===== src/rtl/uart_pkg.sv =====
// Shared UART types and oversampling constants for the receive (and future transmit) path.
package uart_pkg;

  typedef enum logic [2:0] {
    IDLE,
    START,
    DATA,
    STOP,
    BREAK
  } rx_state_t;

  localparam int unsigned OVERSAMPLE = 16;
  localparam int unsigned START_MID  = 8;

endpackage


===== src/rtl/uart_rx_axis_if.sv =====
// AXI-Stream byte channel carrying received UART characters.
interface uart_rx_axis_if #(
  parameter int unsigned DATA_WIDTH = 8
);

  logic [DATA_WIDTH-1:0] tdata;
  logic                  tvalid;
  logic                  tready;
  logic                  tlast;

  modport master (output tdata, output tvalid, output tlast, input tready);
  modport slave  (input tdata, input tvalid, input tlast, output tready);

endinterface


===== src/rtl/uart_baud_tick.sv =====
// 16x oversampling tick generator; restart realigns the phase to a start-bit edge.
module uart_baud_tick
  import uart_pkg::*;
#(
  parameter int unsigned CLK_FREQ  = 50000000,
  parameter int unsigned BAUD_RATE = 115200
) (
  input  logic clk,
  input  logic rst_n,
  input  logic restart,
  output logic tick
);

  localparam int unsigned DIV_RAW = CLK_FREQ / (BAUD_RATE * OVERSAMPLE);
  localparam int unsigned DIV     = (DIV_RAW < 1) ? 1 : DIV_RAW;
  localparam int unsigned CNT_W   = (DIV > 1) ? $clog2(DIV) : 1;

  logic [CNT_W-1:0] r_cnt;
  logic             r_tick;

  always_ff @(posedge clk or negedge rst_n) begin
    if (!rst_n) begin
      r_cnt  <= '0;
      r_tick <= 1'b0;
    end else if (restart) begin
      r_cnt  <= '0;
      r_tick <= 1'b0;
    end else if (r_cnt == CNT_W'(DIV - 1)) begin
      r_cnt  <= '0;
      r_tick <= 1'b1;
    end else begin
      r_cnt  <= r_cnt + CNT_W'(1);
      r_tick <= 1'b0;
    end
  end

  assign tick = r_tick;

endmodule


===== src/rtl/uart_rx_axis.sv =====
// 8N1 UART receiver with a pending stage that frames messages by line idle (tlast).
module uart_rx_axis
  import uart_pkg::*;
#(
  parameter int unsigned DATA_WIDTH = 8,
  parameter int unsigned BAUD_RATE  = 115200,
  parameter int unsigned CLK_FREQ   = 50000000,
  parameter int unsigned IDLE_BITS  = 20
) (
  input  logic              clk,
  input  logic              rst_n,
  input  logic              uart_rxd,
  uart_rx_axis_if.master    rx_axis,
  output logic              frame_err,
  output logic              overrun
);

  localparam int unsigned OS_W       = $clog2(OVERSAMPLE);
  localparam int unsigned BIT_W      = $clog2(DATA_WIDTH + 1);
  localparam int unsigned IDLE_LIMIT = IDLE_BITS * OVERSAMPLE;
  localparam int unsigned IDLE_W     = $clog2(IDLE_LIMIT + 1);

  rx_state_t              r_state, w_state_nxt;
  logic [OS_W-1:0]        r_os_cnt, w_os_nxt;
  logic [BIT_W-1:0]       r_bit_cnt, w_bit_nxt;
  logic [DATA_WIDTH-1:0]  r_shift, w_shift_nxt;
  logic [1:0]             r_sync;
  logic                   r_rxd_prev;
  logic                   r_pend_valid;
  logic [DATA_WIDTH-1:0]  r_pend_data;
  logic [IDLE_W-1:0]      r_idle_cnt;
  logic                   r_tvalid, r_tlast, r_frame_err, r_overrun;
  logic [DATA_WIDTH-1:0]  r_tdata;
  logic                   w_rxd, w_fall, w_tick, w_restart, w_byte_done, w_frame_err;
  logic                   w_out_free, w_idle_hit;

  // Two-stage synchronizer; idle-high reset keeps a spurious start edge away
  always_ff @(posedge clk or negedge rst_n) begin
    if (!rst_n) begin
      r_sync     <= 2'b11;
      r_rxd_prev <= 1'b1;
    end else begin
      r_sync     <= {r_sync[0], uart_rxd};
      r_rxd_prev <= r_sync[1];
    end
  end

  assign w_rxd  = r_sync[1];
  assign w_fall = r_rxd_prev & ~w_rxd;

  uart_baud_tick #(
    .CLK_FREQ  (CLK_FREQ),
    .BAUD_RATE (BAUD_RATE)
  ) u_baud_tick (
    .clk     (clk),
    .rst_n   (rst_n),
    .restart (w_restart),
    .tick    (w_tick)
  );

  always_ff @(posedge clk or negedge rst_n) begin
    if (!rst_n) begin
      r_state   <= IDLE;
      r_os_cnt  <= '0;
      r_bit_cnt <= '0;
      r_shift   <= '0;
    end else begin
      r_state   <= w_state_nxt;
      r_os_cnt  <= w_os_nxt;
      r_bit_cnt <= w_bit_nxt;
      r_shift   <= w_shift_nxt;
    end
  end

  always_comb begin
    w_state_nxt = r_state;
    w_os_nxt    = r_os_cnt;
    w_bit_nxt   = r_bit_cnt;
    w_shift_nxt = r_shift;
    w_restart   = 1'b0;
    w_byte_done = 1'b0;
    w_frame_err = 1'b0;
    case (r_state)
      IDLE: begin
        if (w_fall) begin
          w_state_nxt = START;
          w_os_nxt    = '0;
          w_restart   = 1'b1;
        end
      end
      START: begin
        if (w_tick) begin
          if (r_os_cnt == OS_W'(START_MID - 1)) begin
            w_os_nxt    = '0;
            w_bit_nxt   = '0;
            w_state_nxt = w_rxd ? IDLE : DATA;
          end else begin
            w_os_nxt = r_os_cnt + OS_W'(1);
          end
        end
      end
      DATA: begin
        if (w_tick) begin
          if (r_os_cnt == OS_W'(OVERSAMPLE - 1)) begin
            w_os_nxt    = '0;
            w_shift_nxt = DATA_WIDTH'({w_rxd, r_shift} >> 1);
            w_bit_nxt   = r_bit_cnt + BIT_W'(1);
            if (r_bit_cnt == BIT_W'(DATA_WIDTH - 1)) begin
              w_state_nxt = STOP;
            end
          end else begin
            w_os_nxt = r_os_cnt + OS_W'(1);
          end
        end
      end
      STOP: begin
        if (w_tick) begin
          if (r_os_cnt == OS_W'(OVERSAMPLE - 1)) begin
            w_os_nxt = '0;
            if (w_rxd) begin
              w_byte_done = 1'b1;
              w_state_nxt = IDLE;
            end else begin
              w_frame_err = 1'b1;
              w_state_nxt = BREAK;
            end
          end else begin
            w_os_nxt = r_os_cnt + OS_W'(1);
          end
        end
      end
      BREAK: begin
        if (w_rxd) begin
          w_state_nxt = IDLE;
        end
      end
      default: w_state_nxt = IDLE;
    endcase
  end

  // Idle time after the last byte; any new character restarts the measurement
  always_ff @(posedge clk or negedge rst_n) begin
    if (!rst_n) begin
      r_idle_cnt <= '0;
    end else if ((r_state != IDLE) || !r_pend_valid) begin
      r_idle_cnt <= '0;
    end else if (w_tick && !w_idle_hit) begin
      r_idle_cnt <= r_idle_cnt + IDLE_W'(1);
    end
  end

  assign w_idle_hit = (r_idle_cnt == IDLE_W'(IDLE_LIMIT));
  assign w_out_free = ~r_tvalid | rx_axis.tready;

  always_ff @(posedge clk or negedge rst_n) begin
    if (!rst_n) begin
      r_pend_valid <= 1'b0;
      r_pend_data  <= '0;
      r_tvalid     <= 1'b0;
      r_tdata      <= '0;
      r_tlast      <= 1'b0;
      r_frame_err  <= 1'b0;
      r_overrun    <= 1'b0;
    end else begin
      r_frame_err <= w_frame_err;
      r_overrun   <= 1'b0;
      if (r_tvalid && rx_axis.tready) begin
        r_tvalid <= 1'b0;
      end
      if (w_byte_done) begin
        if (!r_pend_valid) begin
          r_pend_valid <= 1'b1;
          r_pend_data  <= r_shift;
        end else if (w_out_free) begin
          // A following byte proves the pending one was not the message end
          r_tvalid    <= 1'b1;
          r_tdata     <= r_pend_data;
          r_tlast     <= 1'b0;
          r_pend_data <= r_shift;
        end else begin
          r_overrun <= 1'b1;
        end
      end else if (r_pend_valid && w_idle_hit && w_out_free) begin
        r_tvalid     <= 1'b1;
        r_tdata      <= r_pend_data;
        r_tlast      <= 1'b1;
        r_pend_valid <= 1'b0;
      end
    end
  end

  assign rx_axis.tvalid = r_tvalid;
  assign rx_axis.tdata  = r_tdata;
  assign rx_axis.tlast  = r_tlast;
  assign frame_err      = r_frame_err;
  assign overrun        = r_overrun;

endmodule


===== src/flat_wrapper.sv =====
// flat-port wrapper written by rule: the top's interface ports become plain ports
module uart_rx_axis_flat import uart_pkg::*;
#(
  parameter int unsigned DATA_WIDTH = 8,
  parameter int unsigned BAUD_RATE  = 115200,
  parameter int unsigned CLK_FREQ   = 50000000,
  parameter int unsigned IDLE_BITS  = 20
)
  (clk, rst_n, uart_rxd, frame_err, overrun, rx_axis_tdata, rx_axis_tvalid, rx_axis_tlast, rx_axis_tready);
  uart_rx_axis_if #(.DATA_WIDTH(DATA_WIDTH)) rx_axis_i ();
  input  logic clk;
  input  logic rst_n;
  input  logic uart_rxd;
  output logic frame_err;
  output logic overrun;
  output wire logic [$bits(rx_axis_i.tdata)-1:0] rx_axis_tdata;
  output wire logic [$bits(rx_axis_i.tvalid)-1:0] rx_axis_tvalid;
  output wire logic [$bits(rx_axis_i.tlast)-1:0] rx_axis_tlast;
  input wire logic [$bits(rx_axis_i.tready)-1:0] rx_axis_tready;
  assign rx_axis_tdata = rx_axis_i.tdata;
  assign rx_axis_tvalid = rx_axis_i.tvalid;
  assign rx_axis_tlast = rx_axis_i.tlast;
  assign rx_axis_i.tready = rx_axis_tready;
  uart_rx_axis #(.DATA_WIDTH(DATA_WIDTH), .BAUD_RATE(BAUD_RATE), .CLK_FREQ(CLK_FREQ), .IDLE_BITS(IDLE_BITS)) u_core (.clk(clk), .rst_n(rst_n), .uart_rxd(uart_rxd), .rx_axis(rx_axis_i), .frame_err(frame_err), .overrun(overrun));
endmodule

===== config.mk =====
export PLATFORM = asap7
export DESIGN_NAME = uart_rx_axis_flat
export DESIGN_NICKNAME = d
export VERILOG_FILES = /design/src/rtl/uart_pkg.sv /design/src/rtl/uart_rx_axis_if.sv /design/src/rtl/uart_baud_tick.sv /design/src/rtl/uart_rx_axis.sv /design/src/flat_wrapper.sv
export SDC_FILE = /design/constraint.sdc
export NUM_CORES = 1
export LEC_CHECK = 0
export BUFFER_PORTS_ARGS = -buffer_cell BUFx4_ASAP7_75t_R
export CAP_MARGIN = 20
export CORE_ASPECT_RATIO = 1.25
export CORE_MARGIN = 2.5
export CORE_UTILIZATION = 30
export CORNER = BC
export CTS_CLUSTER_SIZE = 24
export DETAILED_ROUTE_END_ITERATION = 16
export GPL_TIMING_DRIVEN = 0
export SYNTH_ARGS = -nofsm -noshare
export SYNTH_HDL_FRONTEND = slang
export SYNTH_SLANG_ARGS = --single-unit

===== constraint.sdc =====
# times in ps, capacitances in fF
create_clock -name clk -period 245 [get_ports clk]
set_clock_uncertainty 15 [all_clocks]
set_input_delay 24.5 -clock clk [delete_from_list [all_inputs] [get_ports clk]]
set_output_delay 24.5 -clock clk [all_outputs]
set_load 0.5 [all_outputs]

---- Yosys cells after proc, flatten, opt, wreduce, memory -nomap -nowiden ----
Cells that the tools add are included.
W data, S select, Z words.
operators by class
  $add $sub $neg .......................... 4
  eq/ne operators ......................... 22
  muxes and demuxes ....................... 59
  bitwise operators ....................... 4
  reductions and logical operators ........ 20
operator list
  kind                   number
  $mux W8                6
  $mux W4                9
  $mux W3                10
  $mux W1                26
  $mux W9                2
  $ne A2 B1 Y1 const B   8
  $pmux W3 S5            1
  $pmux W4 S3            1
  $mux W5                2
  $ne A2 B2 Y1 const B   5
  $add A9 B1 Y9 const B  1
  $eq A9 B9 Y1 const B   1
  $reduce_and A9 Y1      1
  $add A4 B1 Y4 const B  2
  $eq A4 B3 Y1 const B   2
  $pmux W4 S2            1
  $eq A3 B2 Y1 const B   2
  $reduce_and A3 Y1      2
  $reduce_bool A2 Y1     3
  $reduce_bool A3 Y1     2
  $add A5 B1 Y5 const B  1
  $eq A5 B5 Y1 const B   1
  $reduce_and A5 Y1      1
  $eq A4 B4 Y1 const B   1
  other kinds (13)       18
storage, ports and cells
  register bits ........................... 58
  bits of input ports ..................... 4
  output and inout bits ................... 12
  word-level logic and storage cells ...... 125

---- Depth between registers and ports, before layout ----
Gate-level depths: netlist of run 1.
  word-level depth ........................ 6
  gate-level depth with buffers ........... 8
  mapped depth without buffers ............ 5

---- By module ----
Synthesis of run 1 repeated with hierarchy kept, for this count alone.
unflattened totals
  cells, all modules ...................... 283
  area, all modules ....................... 42.195 µm²
by module, submodules not included
  module          times used  cells an instance  area each (µm²)  seq. area each (µm²)
  uart_rx_axis    1           248                37.427           19.712
  uart_baud_tick  1           35                 4.768            2.274

---- Least setup slack after synthesis of run 1 ----
No wires, ideal clock.
  path type ............................... flip-flop to flip-flop
  start ................................... register u_core.r_os_cnt[0]
  end ..................................... register u_core.r_tlast, in the netlist u_core.rx_axis.tlast
  setup time .............................. 14.7 ps
  arrival ................................. 214.1 ps
  data required time ...................... 215.3 ps
  path slack .............................. 1.2 ps
  stages on the path, launching flop included .. 8
  path buffers ............................ 2
  period minus slack after synthesis ...... 243.8 ps
  cells stage by stage .................... DFFASRHQNx1 > OR5x1 > OR5x1 > BUFx3 > OA21x2 > BUFx6f > NOR2x2 > OA22x2
between the ends
  longest elaborated chain between the ends .. 6
  elaborated cells between the ends (all ways) .. 9
  those cells by class .................... eq/ne (3); mux (4); reduce/logical (2)
ends and longest elaborated chain
  element                                         line                 RTL
  from (decl)                                     uart_rx_axis.sv:24   logic [OS_W-1:0] r_os_cnt, w_os_nxt;
  from (signal assigned)                          uart_rx_axis.sv:69   r_os_cnt <= w_os_nxt;
  $eq A4 B4 Y1 (*)                                uart_rx_axis.sv:118  if (r_os_cnt == OS_W'(OVERSAMPLE - 1)) begin
  $mux W1 (*)                                     uart_rx_axis.sv:118
  $mux W1 (*)                                     uart_rx_axis.sv:117  if (w_tick) begin
  $mux W1 (*)                                     uart_rx_axis.sv:83   case (r_state)
  $ne A2 B1 Y1 (no line) (tied with other cells)  -
  $reduce_and A3 Y1 (no line)                     -
  to (signal assigned)                            uart_rx_axis.sv:161  r_tlast <= 1'b0;
  to (signal assigned)                            uart_rx_axis.sv:178  r_tlast <= 1'b0;
  to (signal assigned)                            uart_rx_axis.sv:186  r_tlast <= 1'b1;
  to (decl)                                       uart_rx_axis.sv:32   logic r_tvalid, r_tlast, r_frame_err, r_overrun;
Mark *: on every way between the ends. The rest lies on a longest branch, timed or not.
A chain may end at the register's enable or synchronous reset.

---- Worst setup path in the final report of run 1 ----
  start ................................... register u_core.r_os_cnt[2]
  end ..................................... register u_core.r_tlast, in the netlist u_core.rx_axis.tlast
The elaborated chain is that of the path after synthesis.

==> results of run 1 <==
## layer usage
layer	up-vias	global-route usage, %	part of all wire, %
M5	0	1.404	3.7
M4	28	0.8239	4.6
M2	1581	6.569	39
M3	88	6.508	52
M6	0	0	0
M7	-	0	0
M1	1067	-	-
## path summary, 6_finish.rpt
path	slack, ps	depth (start not counted)	endpoint	startpoint
hold / removal	4	4	u_core.r_sync[0]	uart_rxd
setup reg to reg	13	7	u_core.rx_axis.tlast	u_core.r_os_cnt[2]
setup / recovery	13	7	u_core.rx_axis.tlast	u_core.r_os_cnt[2]
min in group asynchronous	8	4	u_core.r_shift[7]	rst_n
max in group asynchronous	138	5	u_core.r_shift[6]	rst_n
hold reg to reg	17	1	u_core.r_sync[1]	u_core.r_sync[0]
## state kept, by name, indices dropped and copies added (netlist names)
name / flops
u_core.r_idle_cnt: 9
u_core.r_pend_data: 8
u_core.r_shift: 8
u_core.rx_axis.tdata: 8
u_core.u_baud_tick.r_cnt: 5
u_core.r_bit_cnt: 4
u_core.r_os_cnt: 4
u_core.r_state: 3
u_core.r_sync: 2
u_core.frame_err: 1
u_core.overrun: 1
u_core.r_pend_valid: 1
u_core.r_rxd_prev: 1
u_core.rx_axis.tlast: 1
u_core.rx_axis.tvalid: 1
u_core.u_baud_tick.tick: 1
## area by class of cell
class,count,share of cell area (%)
buffer,10,1.598
timing repair buffer,32,5.661
multi-input combinational,173,33.66
clock buffer,15,3.840
tie,58,4.877
sequential,58,42.26
inverter,32,2.719
tap,96,5.381
## synth_stat cells
cell	count	area share, %
OA22x2	1	0.35
AO211x2	1	0.56
OA21x2	17	4.2
AND4x1	1	0.24
AND3x1	13	2.7
OR2x2	9	1.9
NOR2x1	9	1.9
TIEHIx1	1	0.10
OA211x2	1	0.28
NOR2x2	1	0.35
BUFx6f	1	0.35
AND5x1	2	0.56
AO32x1	1	0.28
NAND2x1	15	3.1
AOI211x1	1	0.42
AND2x2	21	4.4
OR3x1	12	2.5
OR4x1	4	0.98
OAI21x1	8	2.2
NAND3x1	1	0.38
INVx1	32	3.4
BUFx2	7	1.2
XOR2x2	3	1.2
AOI21x1	28	7.8
AO21x1	16	3.4
OR3x4	1	0.31
OR5x1	7	2.0
BUFx3	2	0.42
DFFASRHQNx1	58	53
## timing repair
action                                  in CTS  in global routing
resized for setup                            0                  1
endpoints found under the setup margin       9                  1
pin swaps                                    1                  0
setup buffers                                4                  4
hold endpoints to repair                    57                  1
hold buffers                                 8                  1
## report_power, final
group	internal (mW)	leakage [nW]	total [mW]	switching [mW]
Combinational	0.117	19.8	0.257	0.140
Sequential	0.294	6.49	0.321	0.0268
Clock	0.207	1.69	0.332	0.125
Total	0.618	28.0	0.910	0.291
## tightest hold or removal path: stages
cell	delay, ps
BUFx2	10
BUFx2	12
BUFx4	17
BUFx2	13
## stage by stage
stage | setup TNS (ps) | cells | total power [mW] | util (%) | hold slack, ps
3_3_place_gp | -14.35 | 442 | 0.5703 | 35.79 | 15.98
3_5_place_dp | -14.84 | 442 | 0.5745 | 35.79 | 15.98
5_1_grt | 0 | 474 | 0.9413 | 38.32 | 1.921
4_1_cts | 0 | 469 | 0.9133 | 37.95 | 0.03529
6_report | 0 | 474 | 0.9098 | 38.32 | 3.752
2_1_floorplan | 0 | 331 | 0.5442 | - | -16.29
## kinds of logic after synthesis
kind of cell           after synthesis  synth area share [%]
AND/OR/NAND/NOR                     96                 21.33
AO/OA/AOI/OAI                       74                 19.44
flip-flops                          58                 52.64
buffers and inverters               42                 5.340
XOR/XNOR                             3                 1.152
other                                1                0.1047
==> impl_metrics.yaml, run 1 <==
detailed_routing:
  vias: 2764
  post-route-drc-count: 0
  wirelength_um: 701
  ant_nets: 0
  wl_m4_um: 32
  wl_per_cell_um: 1.479
  route.layer.m2.wl_um: 276
  viasPerCell: 5.831
  drt_iter0_drc: 39
  routed-wl-m3_um: 366
  dr.pass1.iters: 3
layout:
  final_nets: 378
  finalInstanceArea_um2: 52.02
  layout-area-overhead-vs-synth_pct: 24.54
  fillers: 670
  drive_gt1_share_pct: 29.89
  num_antenna_cells: 0
  multiInputGateArea_um2: 17.51
  seqCellArea_um2: 21.99
  final_cell_mix: "DFFASRHQNx1 (58), TIEHIx1 (58), INVx1 (31), AOI21x1 (28), BUFx4 (24)"
synthesis:
  synth_seq_cells: 58
  ys_warn_count: 1
  seq_area_frac_synth_pct: 52.64
  synth.avg_cell_area_um2: 0.1525
  yosysUniqueCellTypes: 29
  syn_area_um2: 41.77
  synthCells: 274
cts:
  cts_sinks: 58
  clk_latency_ps: 45
  cts_root_buf: "BUFx4"
  ctsHtreeMaxLevel: 3
  cts_tree: "done"
  cts_made_buffers: 9
  clockBufferDepth: 2
  clk_pin_slew_ps: 14
place:
  dpl_cell_area_um2: 48.60
  hpwl_um: 494.1
  post-place-ws_ps: -14.84
  gp_congestion: 0.5231
  port_buffers: 15
critical_path:
  critical_path_buf_inv_count: 2
  crit_chain: "OR5x1 -> OR5x1 -> BUFx3 -> OA21x2 -> BUFx6f -> NOR2x2 -> OA22x2"
  path_class: "reg -> reg"
  cp.required_ps: 261
  cp-start-kind: "flop"
  crit_path_top_delay_cell: "DFFASRHQNx1"
  cp.arrival_ps: 248
  cp_max_fo: 10
  critPathMaxStageDelay_ps: 48
  worstSetupEndpointType: "flop"
  critPathMostFrequentCell: "OR5x1"
  cp_top_family: "simple AND/OR/NAND/NOR gates"
global_route:
  grt_pass1_wl_um: 1198
  grt_overflow: 0
  grt_max_degree: 35
  grt_pass1_vias: 2616
  grt_use_total_pct: 3.158
worst_hold_path:
  hp-class: "in -> reg"
die:
  start_util_pct: 30.77
  rows: 48
  die_width_um: 15.55
  io_pins: 16
  die_y_um: 18.19
  fp.dieArea_um2: 283.0
  core_area_um2: 135.8
timing:
  fin_crit_ps: 232.0
  period_share_pct: 94.69
  max_freq_ghz: 4.311
  rsz0062_at_grt: "false"
  slew_headroom_pct: 66.61
  fin_ws_ps: 13.01
  finalSetupViolCount: 0
  worst_pin_slew_ps: 106.8
  final_hold_viol_count: 0
  drv_slew: 0
run_status:
  outcome: "complete, no violations"
flow_run:
  drv_cap: 0
power_and_ir_drop:
  ir_worst_vdd_v: 0.005599
  p_per_area_nw_per_um2: 17490
  p_leak_nw: 27.98
Note: power is estimated with default switching activity, not from simulation.
==> run 2, diff against run 1 <==
Settings changed: CELL_PAD_IN_SITES_DETAIL_PLACEMENT set to 0, CELL_PAD_IN_SITES_GLOBAL_PLACEMENT set to 2, CORE_ASPECT_RATIO 1.25 to not set, PLACE_DENSITY_LB_ADDON set to 0.1.
==> run 2 against run 1 <==
  * Non-clock buffer count is 3 lower
  * Sequential power hardly changed
  * Cell count is 3.0% lower
  * Sequential cell count stayed put
  * Clock-buffer cell count is 2 lower
  * Register-to-register slack worse by 5 ps
  * Critical path depth is 1 higher
  * Via count is 1.5% lower
  * First-iteration DRC count is 10% lower
  * Worst hold slack worse by 1.0 ps
  * Global-route usage is 0.26 points higher
  * Worst setup slack worse by 4.8 ps
  * Critical path type unchanged
  * Critical endpoint is now u_core.rx_axis.tdata[2]
  * Largest power group unchanged
  * Highest routed layer unchanged
==> impl_metrics.yaml, run 2 (synthesis results as in run 1) <==
layout:
  final_cell_mix: "DFFASRHQNx1 (58), TIEHIx1 (58), INVx1 (32), AOI21x1 (28), BUFx4 (24)"
  final_nets: 375
  num_antenna_cells: 0
  layout-area-overhead-vs-synth_pct: 22.93
  instances_no_fill: 460
  regMostFlops: "u_core.r_idle_cnt"
  drive_gt1_share_pct: 29.26
  largest_register_ff_count: 9
critical_path:
  critPathMaxStageDelay_ps: 52
  r2r-start: "u_core.r_os_cnt[1]"
  r2r_cells: 8
  cp.required_ps: 271
  crit_path_top_delay_cell: "DFFASRHQNx1"
  ff2ff_setup_slack_ps: 8
  cp.arrival_ps: 263
  cp-start-kind: "flop"
  cp_max_fo: 10
  worstSetupEndpointType: "flop"
  path_class: "reg -> reg"
  r2r_end: "u_core.rx_axis.tdata[2]"
  crit_chain: "OR5x1 -> OR5x1 -> BUFx3 -> OA21x2 -> BUFx6f -> NOR2x2 -> BUFx3 -> AOI21x1"
power_and_ir_drop:
  p_sw_uw: 302.0
  p_per_area_nw_per_um2: 17450
  clkPwrFrac_pct: 35.9
  intPower_uw: 594.1
  ir_worst_vdd_v: 0.003342
  pwr-share-comb_pct: 28.2
  p_leak_nw: 27.45
  swShare_pct: 33.70
  pwr-share-seq_pct: 35.9
timing:
  setup-tns-final_ps: 0
  drv_slew: 0
  rsz0062_at_grt: "false"
  fin_ws_ps: 8.170
  slew_headroom_pct: 70.95
  max_freq_ghz: 4.222
  worst_pin_slew_ps: 92.95
  fin_crit_ps: 236.8
  period_share_pct: 96.67
  final_hold_viol_count: 0
  holdWs_ps: 2.704
  finalSetupViolCount: 0
cts:
  ctsHtreeMaxLevel: 3
  clk_latency_ps: 46
  cts_sinks: 58
  cts_root_buf: "BUFx4"
  clk_pin_slew_ps: 15
  clockBufferDepth: 2
  cts_made_buffers: 9
  cts_tree: "done"
detailed_routing:
  wirelength_um: 743
  dr.pass1.iters: 3
  drt_iter0_drc: 35
  vias: 2723
  routed-wl-m3_um: 339
  route.layer.m2.wl_um: 346
  post-route-drc-count: 0
  ant_nets: 0
  wl_per_cell_um: 1.615
  viasPerCell: 5.920
  wl_m4_um: 36
global_route:
  grt_pass1_wl_um: 1226
  grt_max_degree: 33
  grt_use_total_pct: 3.416
  grt_pass1_vias: 2471
  grt_overflow: 0
worst_hold_path:
  whs_path_depth: 4
  holdCritStartpoint: "uart_rxd"
  min_to: "u_core.r_sync[0]"
  hp-class: "in -> reg"
place:
  hpwl_um: 501.9
  post-place-ws_ps: -19.51
  port_buffers: 15
  gp_congestion: 0.5233
  placed_cells: 430
run_status:
  outcome: "complete, no violations"
die:
  die_y_um: 16.80
  die_width_um: 16.80
  fp.dieArea_um2: 282.2
  core_area_um2: 132.9
  start_util_pct: 31.44
  rows: 42
  io_pins: 16
flow_run:
  drv_cap: 0
## run 2: cell count changes in the layout (fill, tap and decap cells not counted)
cell / before / now
BUFx8: 0 / 2
INVx3: 0 / 3
INVx2: 1 / 0
BUFx12: 4 / 2
INVx1: 31 / 32
BUFx2: 18 / 16
BUFx3: 9 / 6
## run 2: power by group through the flow
stage,sequential [mW],clock [mW],combinational (mW)
final,0.321,0.322,0.253
after CTS,0.322,0.330,0.253
after detailed placement,0.331,0,0.244
after global placement,0.331,0,0.246
after global routing,0.324,0.341,0.266
after floorplan,0.327,0,0.217
## run 2: final cells by class
class / count / area, um2
tie: 58 / 2.537
inverter: 32 / 1.400
fill: 674 / 81.53
sequential: 58 / 21.99
timing repair buffer: 29 / 2.683
clock buffer: 13 / 1.735
tap: 84 / 2.449
multi-input combinational: 173 / 17.51
clock inverter: 3 / 0.2187
buffer: 10 / 0.8311
## run 2: how the worst max path moves through the flow
stage | slack (ps) | startpoint | endpoint
after floorplan | 1 | u_core.r_os_cnt[0] | u_core.rx_axis.tlast
after global placement | -20 | u_core.r_os_cnt[3] | u_core.rx_axis.tlast
after detailed placement | -20 | u_core.r_os_cnt[3] | u_core.rx_axis.tlast
after CTS | 8 | u_core.r_os_cnt[1] | u_core.rx_axis.tdata[2]
after global routing | 0.7 | u_core.r_os_cnt[1] | u_core.rx_axis.tdata[2]
final | 8 | u_core.r_os_cnt[1] | u_core.rx_axis.tdata[2]
## run 2: metal layers
| metal | global-route usage, % | share of wire (%) | vias to the layer above |
|---|---|---|---|
| M1 | - | - | 1062 |
| M4 | 1.014 | 4.8 | 19 |
| M5 | 1.643 | 2.7 | 0 |
| M7 | 0 | 0 | - |
| M3 | 5.781 | 46 | 84 |
| M6 | 0 | 0 | 0 |
| M2 | 8.381 | 47 | 1558 |
## run 2: repair_timing
item / 4_1_cts / 5_1_grt
setup buffers: 5 / 0
endpoints found under the hold margin: 61 / 0
hold buffers: 9 / 0
setup endpoints to repair: 17 / 0
gates resized for setup: 0 / 0
## run 2: through the flow
step | total power [mW] | instance area [um2] | util (%)
detailed placement | 0.5747 | 48.25 | 36.31
floorplan | 0.5442 | 44.26 | -
CTS | 0.9044 | 51.35 | 38.64
global route | 0.9315 | 51.35 | 38.64
finish | 0.8962 | 51.35 | 38.64
global placement | 0.5762 | 48.25 | 36.31
## run 2: worst max-delay path, delay by kind of cell (launching register included)
family                 cells  cell delay [ps]
flip-flops                 1               52
AND/OR/NAND/NOR            3               86
buffers and inverters      3               52
AO/OA/AOI/OAI              2               22
